The PDK used here is IHP SG13G2 with a modified .lib file: the timing, capacitance and power values were changed, while the .lef, .gds and wire RC files are unchanged. All results below are for the modified .lib, and differ from what the original PDK gives.

==> src/rtl/hazard_pkg.sv <==
// rtl/hazard_pkg.sv - shared opcode constants, register sizes and the decoded register-use record
package hazard_pkg;

  localparam int REG_W    = 3;
  localparam int NUM_REGS = 8;

  typedef logic [REG_W-1:0] reg_idx_t;

  localparam reg_idx_t LINK_REG = reg_idx_t'(7);

  localparam logic [4:0] OP_JR    = 5'b00101;
  localparam logic [4:0] OP_JAL   = 5'b00110;
  localparam logic [4:0] OP_JALR  = 5'b00111;
  localparam logic [4:0] OP_ST    = 5'b10000;
  localparam logic [4:0] OP_LD    = 5'b10001;
  localparam logic [4:0] OP_SLBI  = 5'b10010;
  localparam logic [4:0] OP_STU   = 5'b10011;
  localparam logic [4:0] OP_LBI   = 5'b11000;
  localparam logic [4:0] OP_BTR   = 5'b11001;
  localparam logic [4:0] OP_ALU_A = 5'b11010;
  localparam logic [4:0] OP_ALU_B = 5'b11011;

  // Opcode groups identified by their top three bits.
  localparam logic [2:0] OPG_IMM_A = 3'b010;
  localparam logic [2:0] OPG_BR    = 3'b011;
  localparam logic [2:0] OPG_IMM_B = 3'b101;
  localparam logic [2:0] OPG_ALU3  = 3'b111;

  typedef struct packed {
    reg_idx_t src1;
    logic     src1_v;
    reg_idx_t src2;
    logic     src2_v;
    reg_idx_t dest;
    logic     dest_v;
  } reg_use_t;

endpackage

==> src/rtl/inst_reg_decode.sv <==
// rtl/inst_reg_decode.sv - combinational map from a 16-bit instruction to its source/destination registers
module inst_reg_decode
  import hazard_pkg::*;
(
  input  logic [15:0] i_inst,
  output reg_use_t    o_use
);

  logic [4:0] w_op;
  logic [2:0] w_grp;
  reg_idx_t   w_rs;
  reg_idx_t   w_rt;
  reg_idx_t   w_rd;
  logic       w_unused;

  assign w_op     = i_inst[15:11];
  assign w_grp    = i_inst[15:13];
  assign w_rs     = i_inst[10:8];
  assign w_rt     = i_inst[7:5];
  assign w_rd     = i_inst[4:2];
  assign w_unused = &{1'b0, i_inst[1:0]};

  // Unused fields stay at zero with their valid flag low so downstream compares never see X.
  always_comb begin
    o_use = '0;
    if (w_op == OP_ALU_A || w_op == OP_ALU_B || w_grp == OPG_ALU3) begin
      o_use.src1 = w_rs; o_use.src1_v = 1'b1;
      o_use.src2 = w_rt; o_use.src2_v = 1'b1;
      o_use.dest = w_rd; o_use.dest_v = 1'b1;
    end else if (w_op == OP_BTR) begin
      o_use.src1 = w_rs; o_use.src1_v = 1'b1;
      o_use.dest = w_rd; o_use.dest_v = 1'b1;
    end else if (w_grp == OPG_IMM_A || w_grp == OPG_IMM_B || w_op == OP_LD) begin
      o_use.src1 = w_rs; o_use.src1_v = 1'b1;
      o_use.dest = w_rt; o_use.dest_v = 1'b1;
    end else if (w_op == OP_ST) begin
      o_use.src1 = w_rs; o_use.src1_v = 1'b1;
      o_use.src2 = w_rt; o_use.src2_v = 1'b1;
    end else if (w_op == OP_STU) begin
      o_use.src1 = w_rs; o_use.src1_v = 1'b1;
      o_use.src2 = w_rt; o_use.src2_v = 1'b1;
      o_use.dest = w_rs; o_use.dest_v = 1'b1;
    end else if (w_op == OP_LBI) begin
      o_use.dest = w_rs; o_use.dest_v = 1'b1;
    end else if (w_op == OP_SLBI) begin
      o_use.src1 = w_rs; o_use.src1_v = 1'b1;
      o_use.dest = w_rs; o_use.dest_v = 1'b1;
    end else if (w_op == OP_JR || w_grp == OPG_BR) begin
      o_use.src1 = w_rs; o_use.src1_v = 1'b1;
    end else if (w_op == OP_JALR) begin
      o_use.src1 = w_rs;     o_use.src1_v = 1'b1;
      o_use.dest = LINK_REG; o_use.dest_v = 1'b1;
    end else if (w_op == OP_JAL) begin
      o_use.dest = LINK_REG; o_use.dest_v = 1'b1;
    end
  end

endmodule

==> src/rtl/hazard_scoreboard.sv <==
// rtl/hazard_scoreboard.sv - decode-stage register scoreboard with RAW stall, busy vector and stall counter
module hazard_scoreboard
  import hazard_pkg::*;
#(
  parameter int WB_LAT = 3,
  parameter int CNT_W  = 2
) (
  input  logic          i_clk,
  input  logic          i_rst,
  input  logic [15:0]   i_id_inst,
  input  logic          i_id_valid,
  input  logic          i_hold,
  input  logic          i_flush,
  output logic          o_stall,
  output logic [7:0]    o_busy_vec,
  output logic [15:0]   o_stall_count
);

  localparam logic [CNT_W-1:0] LAT = CNT_W'(WB_LAT);

  logic [CNT_W-1:0]    r_cnt [NUM_REGS];
  logic [CNT_W-1:0]    w_cnt_nxt [NUM_REGS];
  logic [15:0]         r_stall_count;
  logic [NUM_REGS-1:0] w_busy;
  reg_use_t            w_use;
  logic                w_src_hit;
  logic                w_stall;
  logic                w_issue;

  inst_reg_decode u_decode (
    .i_inst (i_id_inst),
    .o_use  (w_use)
  );

  always_comb begin
    w_busy = '0;
    for (int i = 0; i < NUM_REGS; i++) begin
      w_busy[i] = (r_cnt[i] != '0);
    end
  end

  // Hazard check reads the pre-update counts, so an instruction never stalls on its own write.
  assign w_src_hit = (w_use.src1_v & w_busy[w_use.src1]) |
                     (w_use.src2_v & w_busy[w_use.src2]);
  assign w_stall   = i_id_valid & ~i_rst & w_src_hit;
  assign w_issue   = i_id_valid & ~w_stall & ~i_hold & ~i_flush & w_use.dest_v;

  always_comb begin
    for (int i = 0; i < NUM_REGS; i++) begin
      w_cnt_nxt[i] = (r_cnt[i] != '0) ? r_cnt[i] - 1'b1 : '0;
      if (i_flush) begin
        if (r_cnt[i] == LAT) begin
          w_cnt_nxt[i] = '0;
        end
      end else if (w_issue && w_use.dest == reg_idx_t'(i)) begin
        w_cnt_nxt[i] = LAT;
      end
    end
  end

  always_ff @(posedge i_clk or posedge i_rst) begin
    if (i_rst) begin
      for (int i = 0; i < NUM_REGS; i++) begin
        r_cnt[i] <= '0;
      end
    end else if (!i_hold) begin
      for (int i = 0; i < NUM_REGS; i++) begin
        r_cnt[i] <= w_cnt_nxt[i];
      end
    end
  end

  always_ff @(posedge i_clk or posedge i_rst) begin
    if (i_rst) begin
      r_stall_count <= '0;
    end else if (w_stall && !i_hold && r_stall_count != 16'hFFFF) begin
      r_stall_count <= r_stall_count + 16'd1;
    end
  end

  assign o_stall       = w_stall;
  assign o_busy_vec    = w_busy;
  assign o_stall_count = r_stall_count;

endmodule

==> config.mk <==
export PLATFORM = ihp-sg13g2
export DESIGN_NAME = hazard_scoreboard
export DESIGN_NICKNAME = d
export VERILOG_FILES = /design/src/rtl/hazard_pkg.sv /design/src/rtl/inst_reg_decode.sv /design/src/rtl/hazard_scoreboard.sv
export SDC_FILE = /design/constraint.sdc
export NUM_CORES = 1
export LEC_CHECK = 0
export ABC_AREA = 1
export BUFFER_PORTS_ARGS = -buffer_cell sg13g2_buf_2
export CAP_MARGIN = 10
export CORE_MARGIN = 24
export CORE_UTILIZATION = 51
export CTS_CLUSTER_DIAMETER = 120
export CTS_CLUSTER_SIZE = 6
export DETAILED_ROUTE_END_ITERATION = 8
export LIB_FILES = /design/modified/sg13g2_stdcell_typ_1p20V_25C.lib
export PLACE_DENSITY = 0.83
export SYNTH_ARGS = -nofsm -noshare
export SYNTH_HDL_FRONTEND = slang
export SYNTH_SLANG_ARGS = --single-unit
==> constraint.sdc <==
create_clock -name i_clk -period 1.4 [get_ports i_clk]
set_input_delay 0.07 -clock i_clk [delete_from_list [all_inputs] [get_ports i_clk]]
set_output_delay 0.07 -clock i_clk [all_outputs]
set_load 0.02 [all_outputs]
==> ihp-sg13g2_excerpts/config.mk <==
# Some lines of ihp-sg13g2/config.mk
# A value set with ?= is a default, which the design's own settings replace.
export DONT_USE_CELLS += \
sg13g2_lgcp_1 \
sg13g2_sighold \
sg13g2_slgcp_1 \
sg13g2_dfrbp_2
export IO_PLACER_V ?= Metal2
export IO_PLACER_H ?= Metal3
export CORE_MARGIN ?= 17.5
export PLACE_DENSITY ?= 0.65
export MIN_ROUTING_LAYER    ?= Metal2
export MAX_ROUTING_LAYER    ?= Metal5
==> ihp-sg13g2_excerpts/tech.lef <==
# Some lines of ihp-sg13g2/lef/sg13g2_tech.lef
LAYER Metal1
  TYPE ROUTING ;
  DIRECTION HORIZONTAL ;
  PITCH 0.42 ;
  WIDTH 0.16 ;
END Metal1
LAYER Metal2
  TYPE ROUTING ;
  DIRECTION VERTICAL ;
  PITCH 0.48 ;
  WIDTH 0.20 ;
END Metal2
LAYER Metal3
  TYPE ROUTING ;
  DIRECTION HORIZONTAL ;
  PITCH 0.42 ;
  WIDTH 0.20 ;
END Metal3
LAYER Metal4
  TYPE ROUTING ;
  DIRECTION VERTICAL ;
  PITCH 0.48 ;
  WIDTH 0.20 ;
END Metal4
LAYER Metal5
  TYPE ROUTING ;
  DIRECTION HORIZONTAL ;
  PITCH 0.42 ;
  WIDTH 0.20 ;
END Metal5
# Some lines of ihp-sg13g2/lef/sg13g2_stdcell.lef
SITE CoreSite
  CLASS CORE ;
  SIZE 0.48 BY 3.78 ;
END CoreSite
==> ihp-sg13g2_excerpts/setRC.tcl <==
# Some lines of ihp-sg13g2/setRC.tcl
# Resistance in kohm and capacitance in pF, per um of wire. Final timing uses extracted values instead.
set_layer_rc -layer Metal2 -resistance 2.53519E-03 -capacitance 1.69121E-04
set_layer_rc -layer Metal3 -resistance 1.54329E-03 -capacitance 1.82832E-04
set_layer_rc -layer Metal4 -resistance 6.31424E-04 -capacitance 1.66454E-04
set_layer_rc -layer Metal5 -resistance 6.84051E-04 -capacitance 8.57431E-05
set_wire_rc -signal -resistance 2.07259E-03 -capacitance 1.73072E-04
set_wire_rc -clock -resistance 2.48603E-03 -capacitance 1.44812E-04
==> ihp-sg13g2_excerpts/modified/cells.lib <==
/* modified .lib: these are not the original PDK's values */
/* Excerpt of the modified library that the flow read. It holds, for a selection of cell families,
   the type with the most instances after synthesis (run 1). Some cells of the worst setup path
   after layout (run 1) are included. Delay tables are given for some arcs of that path, cut to the
   rows and columns near its slews and loads. Further tables are examples, with their first few
   index points only. Other cells, attributes and tables are omitted. */
/* /design/modified/sg13g2_stdcell_typ_1p20V_25C.lib (modified) */
library (sg13g2_stdcell_typ_1p20V_25C) {
  delay_model : table_lookup;
  capacitive_load_unit (1,pf);
  leakage_power_unit : "1pW";
  time_unit : "1ns";
  voltage_unit : "1V";
  nom_voltage : 1.2;
  power_lut_template (POWER_7x7ds1) {
    variable_1 : input_transition_time;
    variable_2 : total_output_net_capacitance;
  }
  lu_table_template (TIMING_DELAY_7x7ds1) {
    variable_1 : input_net_transition;
    variable_2 : total_output_net_capacitance;
  }
  power_lut_template (passive_POWER_7x1ds1) {
    variable_1 : input_transition_time;
  }
  cell (sg13g2_a21oi_1) {
    area : 9.072;
    cell_leakage_power : 257.573;
    pin (Y) {
      direction : "output";
      function : "!((A1*A2)+B1)";
      timing () {
        related_pin : "A1";
        timing_sense : negative_unate;
        timing_type : combinational;
        cell_rise (TIMING_DELAY_7x7ds1) {
          index_1 ("0.0186, 0.0966, 0.174");
          index_2 ("0.001, 0.0234, 0.039");
          values ( \
            "0.0379973, 0.144749, 0.217676", \
            "0.0588447, 0.171041, 0.244311", \
            "0.0702566, 0.193146, 0.267349" \
          );
        }
      }
    }
    pin (A1) {
      direction : "input";
      capacitance : 0.00385782;
    }
    pin (A2) {
      direction : "input";
      capacitance : 0.00390335;
    }
    pin (B1) {
      direction : "input";
      capacitance : 0.00368421;
    }
  }
  cell (sg13g2_buf_4) {
    area : 14.5152;
    cell_leakage_power : 745.552;
    pin (X) {
      direction : "output";
      function : "A";
    }
    pin (A) {
      direction : "input";
      capacitance : 0.00362811;
    }
  }
  cell (sg13g2_buf_8) {
    area : 23.5872;
    pin (X) {
      direction : "output";
      function : "A";
      timing () {
        related_pin : "A";
        timing_sense : positive_unate;
        timing_type : combinational;
        cell_rise (TIMING_DELAY_7x7ds1) {
          index_1 ("0.0186, 0.0966");
          index_2 ("0.001, 0.1872");
          values ( \
            "0.0776599, 0.178908", \
            "0.130213, 0.233096" \
          );
        }
      }
    }
    pin (A) {
      direction : "input";
      capacitance : 0.00839446;
    }
  }
  cell (sg13g2_dfrbpq_1) {
    area : 48.9888;
    cell_leakage_power : 893.403;
    pin (Q) {
      direction : "output";
      function : "IQ";
      timing () {
        related_pin : "CLK";
        timing_sense : non_unate;
        timing_type : rising_edge;
        cell_rise (TIMING_DELAY_7x7ds1) {
          index_1 ("0.0186, 0.0966");
          index_2 ("0.001, 0.0234, 0.039");
          values ( \
            "0.121923, 0.172814, 0.2066", \
            "0.151229, 0.202568, 0.236445" \
          );
        }
      }
    }
    pin (CLK) {
      direction : "input";
      capacitance : 0.00376676;
      internal_power () {
        rise_power (passive_POWER_7x1ds1) {
          index_1 ("0.0186, 0.0966, 0.174");
          values ( \
            "0.0170121, 0.0164172, 0.0164578" \
          );
        }
      }
    }
    pin (D) {
      direction : "input";
      capacitance : 0.00193068;
    }
    pin (RESET_B) {
      direction : "input";
      capacitance : 0.00691786;
    }
    ff (IQ,IQN) {
      clear : "RESET_B'";
      clocked_on : "CLK";
      next_state : "D";
    }
  }
  cell (sg13g2_inv_1) {
    area : 5.4432;
    cell_leakage_power : 163.808;
    pin (Y) {
      direction : "output";
      function : "!(A)";
      timing () {
        related_pin : "A";
        timing_sense : negative_unate;
        timing_type : combinational;
        cell_rise (TIMING_DELAY_7x7ds1) {
          index_1 ("0.0186, 0.0966, 0.174");
          index_2 ("0.001, 0.0234, 0.039");
          values ( \
            "0.0162461, 0.0670686, 0.101228", \
            "0.0314684, 0.100629, 0.13615", \
            "0.0390728, 0.127214, 0.166877" \
          );
        }
      }
      internal_power () {
        related_pin : "A";
        rise_power (POWER_7x7ds1) {
          index_1 ("0.0186, 0.0966");
          index_2 ("0.001, 0.0234");
          values ( \
            "0.00150319, 0.001933", \
            "0.00150274, 0.00169374" \
          );
        }
      }
    }
    pin (A) {
      direction : "input";
      capacitance : 0.00335492;
    }
  }
  cell (sg13g2_nand2_1) {
    area : 7.2576;
    cell_leakage_power : 210.426;
    pin (Y) {
      direction : "output";
      function : "!(A*B)";
      internal_power () {
        related_pin : "B";
        rise_power (POWER_7x7ds1) {
          index_1 ("0.0186, 0.0966");
          index_2 ("0.001, 0.0234, 0.039");
          values ( \
            "0.00272377, 0.00292979, 0.00289532", \
            "0.00251076, 0.00273971, 0.00274696" \
          );
        }
      }
    }
    pin (A) {
      direction : "input";
      capacitance : 0.00285707;
    }
    pin (B) {
      direction : "input";
      capacitance : 0.00294834;
    }
  }
  cell (sg13g2_nand3_1) {
    area : 9.072;
    pin (Y) {
      direction : "output";
      function : "!(A*B*C)";
      timing () {
        related_pin : "C";
        timing_sense : negative_unate;
        timing_type : combinational;
        cell_fall (TIMING_DELAY_7x7ds1) {
          index_1 ("0.0186, 0.0966, 0.174");
          index_2 ("0.001, 0.0234, 0.039");
          values ( \
            "0.0462924, 0.155936, 0.231209", \
            "0.0671432, 0.181248, 0.256925", \
            "0.0809101, 0.202648, 0.279322" \
          );
        }
      }
    }
    pin (A) {
      direction : "input";
      capacitance : 0.00285097;
    }
    pin (B) {
      direction : "input";
      capacitance : 0.0029794;
    }
    pin (C) {
      direction : "input";
      capacitance : 0.00294938;
    }
  }
  cell (sg13g2_nor2_1) {
    area : 7.2576;
    cell_leakage_power : 221.406;
    pin (Y) {
      direction : "output";
      function : "!(A+B)";
    }
    pin (A) {
      direction : "input";
      capacitance : 0.00398329;
    }
    pin (B) {
      direction : "input";
      capacitance : 0.00382397;
    }
  }
  cell (sg13g2_nor2b_2) {
    area : 12.7008;
    pin (Y) {
      direction : "output";
      function : "!(A+!B_N)";
      timing () {
        related_pin : "A";
        timing_sense : negative_unate;
        timing_type : combinational;
        cell_rise (TIMING_DELAY_7x7ds1) {
          index_1 ("0.0186, 0.0966, 0.174, 0.3294");
          index_2 ("0.001, 0.0468");
          values ( \
            "0.0245775, 0.133534", \
            "0.0410442, 0.161794", \
            "0.0493626, 0.188658", \
            "0.0609211, 0.234931" \
          );
        }
      }
    }
    pin (A) {
      direction : "input";
      capacitance : 0.00742986;
    }
    pin (B_N) {
      direction : "input";
      capacitance : 0.00351142;
    }
  }
  cell (sg13g2_o21ai_1) {
    area : 9.072;
    cell_leakage_power : 312.801;
    pin (Y) {
      direction : "output";
      function : "!((A1+A2)*B1)";
      timing () {
        related_pin : "A1";
        timing_sense : negative_unate;
        timing_type : combinational;
        cell_rise (TIMING_DELAY_7x7ds1) {
          index_1 ("0.0186, 0.0966, 0.174");
          index_2 ("0.001, 0.0234, 0.039");
          values ( \
            "0.0681783, 0.2281, 0.337604", \
            "0.0972553, 0.261153, 0.370945", \
            "0.116162, 0.28944, 0.399635" \
          );
        }
      }
    }
    pin (A1) {
      direction : "input";
      capacitance : 0.00482132;
    }
    pin (A2) {
      direction : "input";
      capacitance : 0.00477706;
    }
    pin (B1) {
      direction : "input";
      capacitance : 0.00458977;
    }
  }
  cell (sg13g2_xnor2_1) {
    area : 14.5152;
    cell_leakage_power : 395.377;
    pin (Y) {
      direction : "output";
      function : "!(A^B)";
      timing () {
        related_pin : "A";
        timing_sense : non_unate;
        timing_type : combinational;
        cell_rise (TIMING_DELAY_7x7ds1) {
          index_1 ("0.0186, 0.0966");
          index_2 ("0.001, 0.0234, 0.039");
          values ( \
            "0.0718029, 0.246068, 0.364778", \
            "0.108158, 0.28853, 0.40772" \
          );
        }
      }
    }
    pin (A) {
      direction : "input";
      capacitance : 0.00618397;
    }
    pin (B) {
      direction : "input";
      capacitance : 0.00559714;
    }
  }
}
Results with the modified .lib:
# [The excerpt's cells in the synthesized netlist (run 1)]
[synth_cell_usage] lib_cell="nand2_1" count=114 area_um2=827.4
[synth_cell_usage] lib_cell="nand3_1" count=44 area_um2=399.2
[synth_cell_usage] lib_cell="inv_1" count=37 area_um2=201.4
[synth_cell_usage] lib_cell="dfrbpq_1" count=32 area_um2=1567.6
[synth_cell_usage] lib_cell="nor2_1" count=21 area_um2=152.4
[synth_cell_usage] lib_cell="a21oi_1" count=14 area_um2=127.0
[synth_cell_usage] lib_cell="xnor2_1" count=6 area_um2=87.1
[synth_cell_usage] lib_cell="buf_4" count=3 area_um2=43.5
[synth_cell_usage] lib_cell="nor2b_2" count=3 area_um2=38.1
[synth_cell_usage] lib_cell="o21ai_1" count=2 area_um2=18.1
[synth_cell_usage] lib_cell="buf_8" count=1 area_um2=23.6
[synth_cell_usage] lib_cell="other types (11)" count=37 area_um2=388.0
[synth_cell_usage] lib_cell="all cells" count=314 area_um2=3873.4

# [Worst setup path after layout (run 1), arc by arc]
# Extracted parasitics: loads include the wires, and delays are computed at the effective capacitance, not at the whole load.
[layout_launch] path_type="register -> register" launch_clk_at_ns=0.3158
[layout_arcs] lib_cell="dfrbpq_1" arc="CLK->Q" edges="rise->rise" wire_delay_in_ns=0.0000 input_slew_ns=0.0524 output_load_pF=0.0071 cell_delay_ns=0.1484 out_arrival_ns=0.4641
[layout_arcs] lib_cell="nand3_1" arc="C->Y" edges="rise->fall" wire_delay_in_ns=0.0001 input_slew_ns=0.0304 output_load_pF=0.0115 cell_delay_ns=0.1012 out_arrival_ns=0.5654
[layout_arcs] lib_cell="nor2b_2" arc="A->Y" edges="fall->rise" wire_delay_in_ns=0.0002 input_slew_ns=0.0935 output_load_pF=0.0134 cell_delay_ns=0.0729 out_arrival_ns=0.6384
[layout_arcs] lib_cell="nand4_1" arc="A->Y" edges="rise->fall" wire_delay_in_ns=0.0001 input_slew_ns=0.0650 output_load_pF=0.0181 cell_delay_ns=0.1721 out_arrival_ns=0.8106
[layout_arcs] lib_cell="nor2b_2" arc="A->Y" edges="fall->rise" wire_delay_in_ns=0.0003 input_slew_ns=0.1834 output_load_pF=0.0083 cell_delay_ns=0.0725 out_arrival_ns=0.8834
[layout_arcs] lib_cell="nand4_1" arc="A->Y" edges="rise->fall" wire_delay_in_ns=0.0001 input_slew_ns=0.0606 output_load_pF=0.0087 cell_delay_ns=0.1085 out_arrival_ns=0.9920
[layout_arcs] lib_cell="nor2b_2" arc="A->Y" edges="fall->rise" wire_delay_in_ns=0.0001 input_slew_ns=0.1066 output_load_pF=0.0071 cell_delay_ns=0.0585 out_arrival_ns=1.0505
[layout_arcs] lib_cell="nand4_1" arc="A->Y" edges="rise->fall" wire_delay_in_ns=0.0001 input_slew_ns=0.0488 output_load_pF=0.0049 cell_delay_ns=0.0799 out_arrival_ns=1.1304
[layout_arcs] lib_cell="buf_4" arc="A->X" edges="fall->fall" wire_delay_in_ns=0.0000 input_slew_ns=0.0768 output_load_pF=0.0293 cell_delay_ns=0.1529 out_arrival_ns=1.2834
[layout_arcs] lib_cell="nand2_2" arc="B->Y" edges="fall->rise" wire_delay_in_ns=0.0006 input_slew_ns=0.0519 output_load_pF=0.0267 cell_delay_ns=0.0616 out_arrival_ns=1.3456
[layout_arcs] lib_cell="buf_8" arc="A->X" edges="rise->rise" wire_delay_in_ns=0.0004 input_slew_ns=0.0567 output_load_pF=0.0373 cell_delay_ns=0.1230 out_arrival_ns=1.4690
[layout_arcs] lib_cell="nand2_1" arc="A->Y" edges="rise->fall" wire_delay_in_ns=0.0001 input_slew_ns=0.0451 output_load_pF=0.0073 cell_delay_ns=0.0535 out_arrival_ns=1.5226
[layout_arcs] lib_cell="nand2_1" arc="A->Y" edges="fall->rise" wire_delay_in_ns=0.0001 input_slew_ns=0.0461 output_load_pF=0.0027 cell_delay_ns=0.0287 out_arrival_ns=1.5514
[layout_path_end] arrival_ns=1.5514 required_time_ns=1.6302 slack_ns=0.0788

Results with the modified .lib:
==> run_results.csv, run 1 <==
group,metric,value,unit
logic_synthesis,seq_area_frac_synth,40.5,%
finish,drive_above_1_share,19.6,%
worst_setup_path,cp-end-kind,"flip-flop",
worst_setup_path,slowest_stage,"nand4_1",
timing,drv_fanout,0,
timing,relSlewSlack,84.4,%
clocking,cts-buffers-inserted,9,
logic_synthesis,ys_ff_latch,32,
timing,period_share,94.4,%
global_route,grt_max_degree,9,
die,die_x,135,µm
clocking,cts_buffer_depth,2,
clocking,clk_latency,320,ps
logic_synthesis,yosys.area.top_type_share,40.5,%
timing,worst_pin_slew,392,ps
routing,wire_per_inst,20.4,µm
global_route,grt_pass1_wl,12900,µm
worst_setup_path,crit_path_cell_trace,"nand3_1 -> nor2b_2 -> nand4_1 -> nor2b_2 -> nand4_1 -> nor2b_2 -> nand4_1 -> buf_4 -> nand2_2 -> buf_8 -> nand2_1 -> nand2_1",
timing,final_max_slew_viol_count,0,
timing,finalHoldViolations,0,
worst_setup_path,arrival,1550,ps
die,die_area,18300,µm²
routing,drt-total-wl,7910,µm
worst_setup_path,crit_type,"flip-flop to flip-flop",
clocking,cts_max_level,3,
clocking,root_buffer,"buf_4",
timing,setup_viol,0,
finish,diodes,0,
routing,first_pass_iters,4,
power,p_leak,484,nW
global_route,antenna_found_initial,0,
place,io_buffers,43,
worst_setup_path,worstPathMaxFanout,8,
finish,syn_to_final_growth,20.1,%
logic_synthesis,synthTopCellsByCount,"114 x nand2_1, 44 x nand3_1, 37 x inv_1, 32 x dfrbpq_1, 21 x nor2_1",
finish,finish.net_count,411,
timing,fin_ws,78.8,ps
logic_synthesis,yosysTopAreaCell,"dfrbpq_1",
hold_path,worstHoldPathCells,5,
die,rows,22,
routing,viasPerCell,5.74,
place,pre_cts_ws,19.8,ps
die,die_y,135,µm
worst_setup_path,crit_cells,12,
routing,ant_nets,0,
flow_run,cap_violations,0,
logic_synthesis,synth_ff_type,"dfrbpq_1",
timing,fin_crit,1320,ps
finish,fillers,412,
worst_setup_path,crit_path_start_kind,"flip-flop",
worst_setup_path,crit_required,1630,ps
clocking,path_clk_slew,60,ps
die,coreArea,7220,µm²
die,start_util,53.6,%
clocking,cts_tree,"done",
finish,stdcell_count,388,
hold_path,hold_class,"input pin to flip-flop",
power,ir_drop,13.1,mV
worst_setup_path,cp_num_buf_inv,2,
worst_setup_path,reg2reg_depth,12,
timing,skew,7.30,ps
place,gp_congestion,0.503,
run_status,status,"completed",
logic_synthesis,yosysMostFrequentCell,"nand2_1",
logic_synthesis,synth_cell_types,22,
routing,drc_errors,0,
worst_setup_path,crit_family,"simple AND/OR/NAND/NOR gates",
logic_synthesis,synth_area_leaders,"dfrbpq_1 40%, nand2_1 21%, nand3_1 10%",
logic_synthesis,netlist_area,3870,µm²
worst_setup_path,max_stage_delay,170,ps
die,taps,0,
die,pin_count,46,
logic_synthesis,avgSynthCellArea,12.3,µm²
power,powerDensity,642,nW/µm²
place,dpl.cell_count,373,
global_route,grtUsageTotal,6.16,%
place,hpwl,6290,µm
logic_synthesis,yosysWarnings,1,
clocking,clock_sinks,32,
routing,drt_iter0_markers,104,
timing,rsz0062_at_grt,"yes",
logic_synthesis,synth_cells,314,
timing,fmax,0.757,GHz
routing,vias,2226,
global_route,grt.overflow.total,0,
finish,fin_util,64.4,%
logic_synthesis,synth_nets,335,
global_route,grt_pass1_vias,2170,
==> path summary, 6_finish.rpt <==
check | start | end | slack [ps]
worst max-delay path | o_stall_count[2] | o_stall_count[6] | 80
worst min-delay path | i_id_valid | r_cnt[4] | 80
worst max register to register | o_stall_count[2] | o_stall_count[6] | 80
worst min register to register | r_cnt[11] | r_cnt[11] | 250
max in group asynchronous | i_rst | r_cnt[1] | 710
min in group asynchronous | i_rst | r_cnt[10] | 240
==> flip-flops by register name, summed over array words and instances (netlist names) <==
name,count
o_stall_count,16
r_cnt,16
==> metrics by stage <==
stage	instance area, µm²	setup TNS (ps)	hold WS, ps	total power, W
final	4650	0	82.9	0.00299
after global routing	4650	-88.7	90.0	0.00308
after CTS	4550	0	66.6	0.00299
after detailed placement	4360	0	245	0.00242
after global placement	4360	0	237	0.00241
after floorplan	3880	0	220	0.00226
==> worst reg2reg max path: cells and delay by family, from the launching register on <==
| family | cells | stage delay [ps] |
|---|---|---|
| buffers and inverters | 2 | 270 |
| flip-flops | 1 | 150 |
| AND/OR/NAND/NOR | 10 | 800 |
==> cell usage in the layout (no fill, tap or decap), types with 3 or more instances in the layout <==
master,count
nand2_1,112
nand3_1,44
buf_2,44
inv_1,34
dfrbpq_1,26
nor2_1,20
buf_1,19
a21oi_1,14
nand4_1,13
buf_4,10
a22oi_1,8
xnor2_1,6
dfrbpq_2,6
buf_8,5
nor2b_1,4
inv_2,3
nand2_2,3
nand2b_1,3
nor2b_2,3
==> kinds of logic after synthesis <==
group	after synthesis	share of synthesized area, %
compound gates	24	5.99
xor+xnor	7	2.62
buf+inv	43	7.31
flops	32	40.5
simple gates	208	43.6
==> routing by layer <==
metal | global-route usage (%) | up-vias | routed length, µm
Metal5 | 0 | - | 0
Metal4 | 0 | 0 | 202
Metal3 | 10.2 | 47 | 3740
Metal2 | 15.0 | 982 | 3960
Metal1 | - | 1197 | -
==> power breakdown <==
group	internal [W]	switching, W
clock network	0.000339	0.000235
logic	0.000181	0.000218
registers	0.00199	0.0000186
total	0.00251	0.000472
==> final cells by class <==
class,instances,area (µm²),area share [%]
clock buffer,9,131,2.81
timing repair buffer,71,702,15.1
multi-input combinational,239,2030,43.7
sequential,32,1580,33.9
inverter,37,207,4.45
==> what timing repair did <==
action | 4_1_cts | 5_1_grt
endpoints found under the setup margin | 1 | 14
hold buffers | 2 | 0
gates resized for setup | 4 | 14
setup buffers | 1 | 3
pin swaps | 0 | 2
endpoints found under the hold margin | 3 | 0
(Power assumes the default switching activity.)
==> inputs of run 2 (changes only) <==
CELL_PAD_IN_SITES_DETAIL_PLACEMENT = 1   (was unset)
CELL_PAD_IN_SITES_GLOBAL_PLACEMENT = 2   (was unset)
CORE_UTILIZATION = 30   (was 51)
PLACE_DENSITY = 0.82   (was 0.83)
Results with the modified .lib:
==> run 2 against run 1 <==
Clock skew shrank 1.3 ps. Maximum frequency rose by 0.10%. Die area increased by 43%. Power grew 0.49%. Critical endpoint unchanged. First-iteration DRC count down 27%. Combinational power about the same. Sequential power about the same. Worst setup slack improved by 1.4 ps. Routed wire length grew 18%. Non-clock buffer count is 2 higher.
==> run_results.csv, run 2 (synthesis results as in run 1) <==
group,metric,value,unit
run_status,status,"completed",
routing,drt_iter0_markers,76,
timing,final_max_slew_viol_count,0,
power,seqPwrFrac,66.9,%
global_route,grt_pass1_vias,2293,
power,pwr-share-clk,19.7,%
routing,ant_nets,0,
finish,syn_to_final_growth,19.3,%
routing,maxUsedRoutingLayer,"Metal4",
routing,drt-total-wl,9320,µm
global_route,grtUsageTotal,4.94,%
power,pwr-share-comb,13.4,%
timing,rsz0062_at_grt,"yes",
finish,final_common_cell,"nand2_1",
clocking,clk_latency,330,ps
clocking,cts_max_level,3,
die,die_area,26100,µm²
global_route,grt_max_degree,9,
worst_setup_path,max_stage_delay,180,ps
timing,skew,6.01,ps
finish,fillers,963,
routing,first_pass_iters,4,
finish,fin_util,37.2,%
finish,layout_common_cells,"114 x nand2_1, 47 x buf_2, 44 x nand3_1, 36 x inv_1, 32 x dfrbpq_1",
routing,wl_metal3,4380,µm
clocking,path_clk_slew,60,ps
die,taps,0,
hold_path,hold_class,"input pin to flip-flop",
die,coreArea,12400,µm²
place,io_buffers,43,
timing,relSlewSlack,84.1,%
power,p_leak,1310,nW
routing,drc_errors,0,
global_route,grt_pass1_wl,14700,µm
worst_setup_path,worstPathMaxFanout,8,
power,powerDensity,649,nW/µm²
power,ir_drop,10.2,mV
routing,metal2Wirelength,4810,µm
worst_setup_path,slowest_stage,"buf_8",
timing,worst_pin_slew,398,ps
clocking,cts-buffers-inserted,9,
worst_setup_path,crit_type,"flip-flop to flip-flop",
worst_setup_path,crit_required,1640,ps
clocking,cts_tree,"done",
worst_setup_path,arrival,1560,ps
routing,vias,2219,
die,rows,29,
worst_setup_path,crit_path_cell_trace,"nand3_1 -> nor2b_2 -> nand4_1 -> nor2b_2 -> nand4_1 -> nor2b_2 -> nand4_1 -> buf_8 -> nand2_2 -> buf_8 -> nand2_1 -> nand2_1",
timing,finalHoldViolations,0,
global_route,antenna_found_initial,0,
power,swShare,16.5,%
die,die_x,162,µm
place,hpwl,7450,µm
power,p_total,0.00300,W
timing,setup_viol,0,
routing,wire_per_inst,23.9,µm
worst_setup_path,cp_num_buf_inv,2,
die,die_y,162,µm
clocking,clock_sinks,32,
timing,drv_fanout,0,
timing,fmax,0.758,GHz
worst_setup_path,crit_family,"simple AND/OR/NAND/NOR gates",
power,power.net_switching,0.000496,W
routing,viasPerCell,5.69,
worst_setup_path,cp-end-kind,"flip-flop",
clocking,root_buffer,"buf_4",
timing,hold_ws,83.3,ps
finish,finish.net_count,413,
place,gp_congestion,0.506,
global_route,grt.overflow.total,0,
finish,drive_above_1_share,16.9,%
routing,wl_metal4,128,µm
power,p_int,0.00250,W
worst_setup_path,crit_path_start_kind,"flip-flop",
timing,fin_crit,1320,ps
finish,diodes,0,
die,start_util,31.2,%
clocking,cts_buffer_depth,2,
flow_run,cap_violations,0,
die,pin_count,46,
timing,period_share,94.3,%
==> run 2: cell count changes in the layout (fill, tap and decap cells not counted) <==
cell,change
dfrbpq_2,-6
inv_2,-2
nand2_2,-2
nand2_1,+2
nor2_2,-1
buf_1,+1
inv_1,+2
dfrbpq_1,+6
buf_4,-1
buf_8,-1
buf_2,+3
nor2_1,+1
==> run 2: timing repair <==
action | 4_1_cts | 5_1_grt
hold buffers | 2 | 0
endpoints found under the hold margin | 4 | 0
resized for setup | 0 | 6
endpoints found under the setup margin | 0 | 21
setup buffers | 0 | 5
==> run 2: area by class of cell <==
| class | instances | area [µm²] | share of cell area, % |
|---|---|---|---|
| timing repair buffer | 73 | 699 | 15.1 |
| sequential | 32 | 1570 | 33.9 |
| clock buffer | 9 | 131 | 2.83 |
| multi-input combinational | 239 | 2020 | 43.8 |
| inverter | 37 | 203 | 4.40 |
==> run 2: per-layer routing <==
metal   track usage (%)  up-vias
Metal3             8.00       30
Metal4                0        0
Metal2             12.2      989
Metal5                0        -
Metal1                -     1200
==> run 2: worst paths after layout <==
path | from | slack, ps | end | depth (start not counted)
worst max-delay path | o_stall_count[0] | 80 | o_stall_count[6] | 12
worst min-delay path | i_id_valid | 80 | r_cnt[14] | 5
worst max register to register | o_stall_count[0] | 80 | o_stall_count[6] | 12
worst min register to register | o_stall_count[15] | 250 | o_stall_count[15] | 2
max in group asynchronous | i_rst | 270 | o_stall_count[4] | 5
min in group asynchronous | i_rst | 510 | r_cnt[15] | 3
==> run 2: power by group through the flow <==
stage	Clock (W)	Sequential, W	Combinational [W]
after global routing	0.000657	0.00201	0.000441
after floorplan	0	0.00207	0.000190
after detailed placement	0	0.00204	0.000398
final	0.000591	0.00201	0.000401
after global placement	0	0.00204	0.000387
after CTS	0.000612	0.00201	0.000404
==> run 2: worst min-delay path: stages <==
cell     delay (ps)
buf_2            90
nand2_1          40
nor2_1           80
nand4_1          70
a22oi_1          40
==> run 2: stage by stage <==
step                      instance area, µm²  TNS (ps)  cells  setup slack, ps
after detailed placement                4380         0    374             40.7
after CTS                               4540         0    385             23.7
final                                   4620         0    390             80.2
after global placement                  4380         0    374             91.2
after global routing                    4620      -362    390            -40.0
after floorplan                         3880         0    314             48.4
==> inputs of run 3 (changes only) <==
SETUP_SLACK_MARGIN = 0.5   (was unset)
Results with the modified .lib:
==> run 3 against run 2 <==
First-iteration DRC count up 24%. Non-clock buffer count up 12. Sequential power about the same. Register-to-register slack better by 30 ps. Maximum frequency up 2.1%. Clock power up 15%. Clock-buffer cell count up 5. Highest routed layer unchanged. Critical path type unchanged. Routed wire length up 5.9%. Worst setup slack better by 28 ps. Largest cell class unchanged. Cell count up 4.4%. Global-route usage up 0.19 points.
==> run_results.csv, run 3 (synthesis results as in run 1) <==
group,metric,value,unit
timing,skew,12.1,ps
finish,diodes,0,
place,hpwl,7430,µm
global_route,antenna_found_initial,0,
timing,fmax,0.774,GHz
worst_setup_path,regToRegStartpoint,"o_stall_count[0]",
finish,syn_to_final_growth,31.5,%
global_route,grt_max_degree,9,
die,die_area,26100,µm²
routing,drt-total-wl,9870,µm
timing,setup_viol,0,
power,ir_drop,7.74,mV
timing,drv_fanout,0,
hold_path,whs_endpoint,"r_cnt[4]",
finish,fillers,944,
global_route,grtUsageTotal,5.13,%
global_route,grt_pass1_vias,2387,
routing,vias,2265,
hold_path,hold_class,"input pin to flip-flop",
global_route,metal3_usage,8.11,%
die,die_y,162,µm
die,die_x,162,µm
clocking,path_clk_slew,60,ps
finish,final_common_cell,"nand2_1",
clocking,clk_latency,350,ps
worst_setup_path,reg2reg_depth,11,
worst_setup_path,crit_type,"flip-flop to flip-flop",
die,coreArea,12400,µm²
global_route,grt.busiest_layer,"Metal2",
clocking,cts_buffer_depth,2,
run_status,status,"completed",
place,gp_congestion,0.521,
worst_setup_path,cp-end-kind,"flip-flop",
clocking,clock_sinks,32,
flow_run,cap_violations,0,
global_route,grt_pass1_wl,15200,µm
timing,period_share,92.3,%
global_route,use_metal4,0,%
global_route,grt_use_metal2,12.9,%
finish,fin_util,41.0,%
clocking,root_buffer,"buf_4",
worst_setup_path,crit_required,1650,ps
timing,relSlewSlack,84.3,%
worst_setup_path,worstPathMaxFanout,8,
die,taps,0,
finish,finish.net_count,425,
clocking,cts-buffers-inserted,9,
hold_path,worstHoldPathCells,5,
finish,drive_above_1_share,27.3,%
die,pin_count,46,
timing,fin_crit,1290,ps
routing,drc_errors,0,
routing,metal2Wirelength,5430,µm
worst_setup_path,slowest_stage,"nand4_1",
routing,viasPerCell,5.57,
timing,final_max_slew_viol_count,0,
worst_setup_path,crit_path_cell_trace,"nand3_1 -> nor2b_2 -> nand4_1 -> nor2b_2 -> nand4_1 -> nor2b_2 -> nand4_1 -> nand2_2 -> buf_8 -> nand2_2 -> nand2_2",
die,rows,29,
die,start_util,31.2,%
routing,ant_nets,0,
timing,rsz0062_at_grt,"yes",
clocking,cts_tree,"done",
routing,wl_metal4,56,µm
clocking,cts_max_level,3,
worst_setup_path,crit_path_start_kind,"flip-flop",
finish,stdcell_count,407,
place,io_buffers,43,
worst_setup_path,max_stage_delay,220,ps
worst_setup_path,arrival,1540,ps
routing,wl_metal3,4380,µm
hold_path,hold_start,"i_id_valid",
worst_setup_path,r2r_setup_slack,110,ps
timing,worst_pin_slew,393,ps
worst_setup_path,worstReg2RegEnd,"o_stall_count[2]",
routing,wire_per_inst,24.2,µm
power,powerDensity,637,nW/µm²
finish,layout_common_cells,"92 x nand2_1, 44 x nand3_1, 36 x buf_1, 34 x buf_2, 28 x inv_1",
power,p_leak,1250,nW
timing,finalHoldViolations,0,
routing,first_pass_iters,4,
routing,drt_iter0_markers,94,
place,dpl.cell_count,370,
global_route,grt.overflow.total,0,
run 3: cell types whose count changed in the layout (fill, tap and decap cells not counted), moves of 6 or more:
cell / delta
nand2_2: +22
nand2_1: -22
buf_2: -13
dfrbpq_2: +12
dfrbpq_1: -12
buf_8: +11
buf_1: +16
inv_1: -8
inv_2: +6
run 3: through the flow:
stage | TNS (ps) | hold slack (ps) | total power (W) | instance area [µm²] | setup slack (ps)
6_report | 0 | 68.0 | 0.00324 | 5090 | 108
5_1_grt | -40.4 | 58.4 | 0.00334 | 5090 | -13.5
4_1_cts | 0 | 53.2 | 0.00315 | 4880 | 135
3_5_place_dp | 0 | 231 | 0.00243 | 4390 | 102
3_3_place_gp | 0 | 229 | 0.00242 | 4390 | 100
2_1_floorplan | 0 | 220 | 0.00228 | 3900 | 62.0
run 3: critical path: cells and delay by family, from the launching register on:
kind | cells | cell delay, ps
and+or+nand+nor | 10 | 920
buffers and inverters | 1 | 140
DFF | 1 | 160
run 3: worst max path at each step:
stage                          start                to  cells past startpoint  slack, ps
floorplan           o_stall_count[0]  o_stall_count[5]                     10         60
global placement       i_id_inst[14]  o_stall_count[5]                     11        100
detailed placement     i_id_inst[15]  o_stall_count[5]                     12        100
CTS                 o_stall_count[1]  o_stall_count[0]                     10        140
global route        o_stall_count[0]  o_stall_count[2]                     11        -10
finish              o_stall_count[0]  o_stall_count[2]                     11        110
run 3: area by class of cell:
cell class / count / area (µm²) / share of cell area [%]
Sequential cell: 32 / 1590 / 31.2
Inverter: 37 / 225 / 4.42
Multi-Input combinational cell: 239 / 2120 / 41.5
Clock buffer: 14 / 167 / 3.28
Timing Repair Buffer: 85 / 996 / 19.6
run 3: layer usage:
metal / part of all wire [%] / vias to the layer above
Metal3: 44 / 17
Metal2: 55 / 1018
Metal5: 0 / -
Metal1: - / 1230
Metal4: 0.57 / 0
run 3: timing repair:
action,in CTS,in global routing
pin swaps,9,7
setup buffers,15,5
resized for setup,30,26
endpoints found under the setup margin,34,41
hold buffers,3,0
hold endpoints to repair,4,0
run 3: where the power goes:
| group | total [W] | internal [W] | switching [W] |
|---|---|---|---|
| sequential | 0.00202 | 0.00200 | 0.0000218 |
| clock | 0.000679 | 0.000398 | 0.000280 |
| combinational | 0.000543 | 0.000296 | 0.000246 |
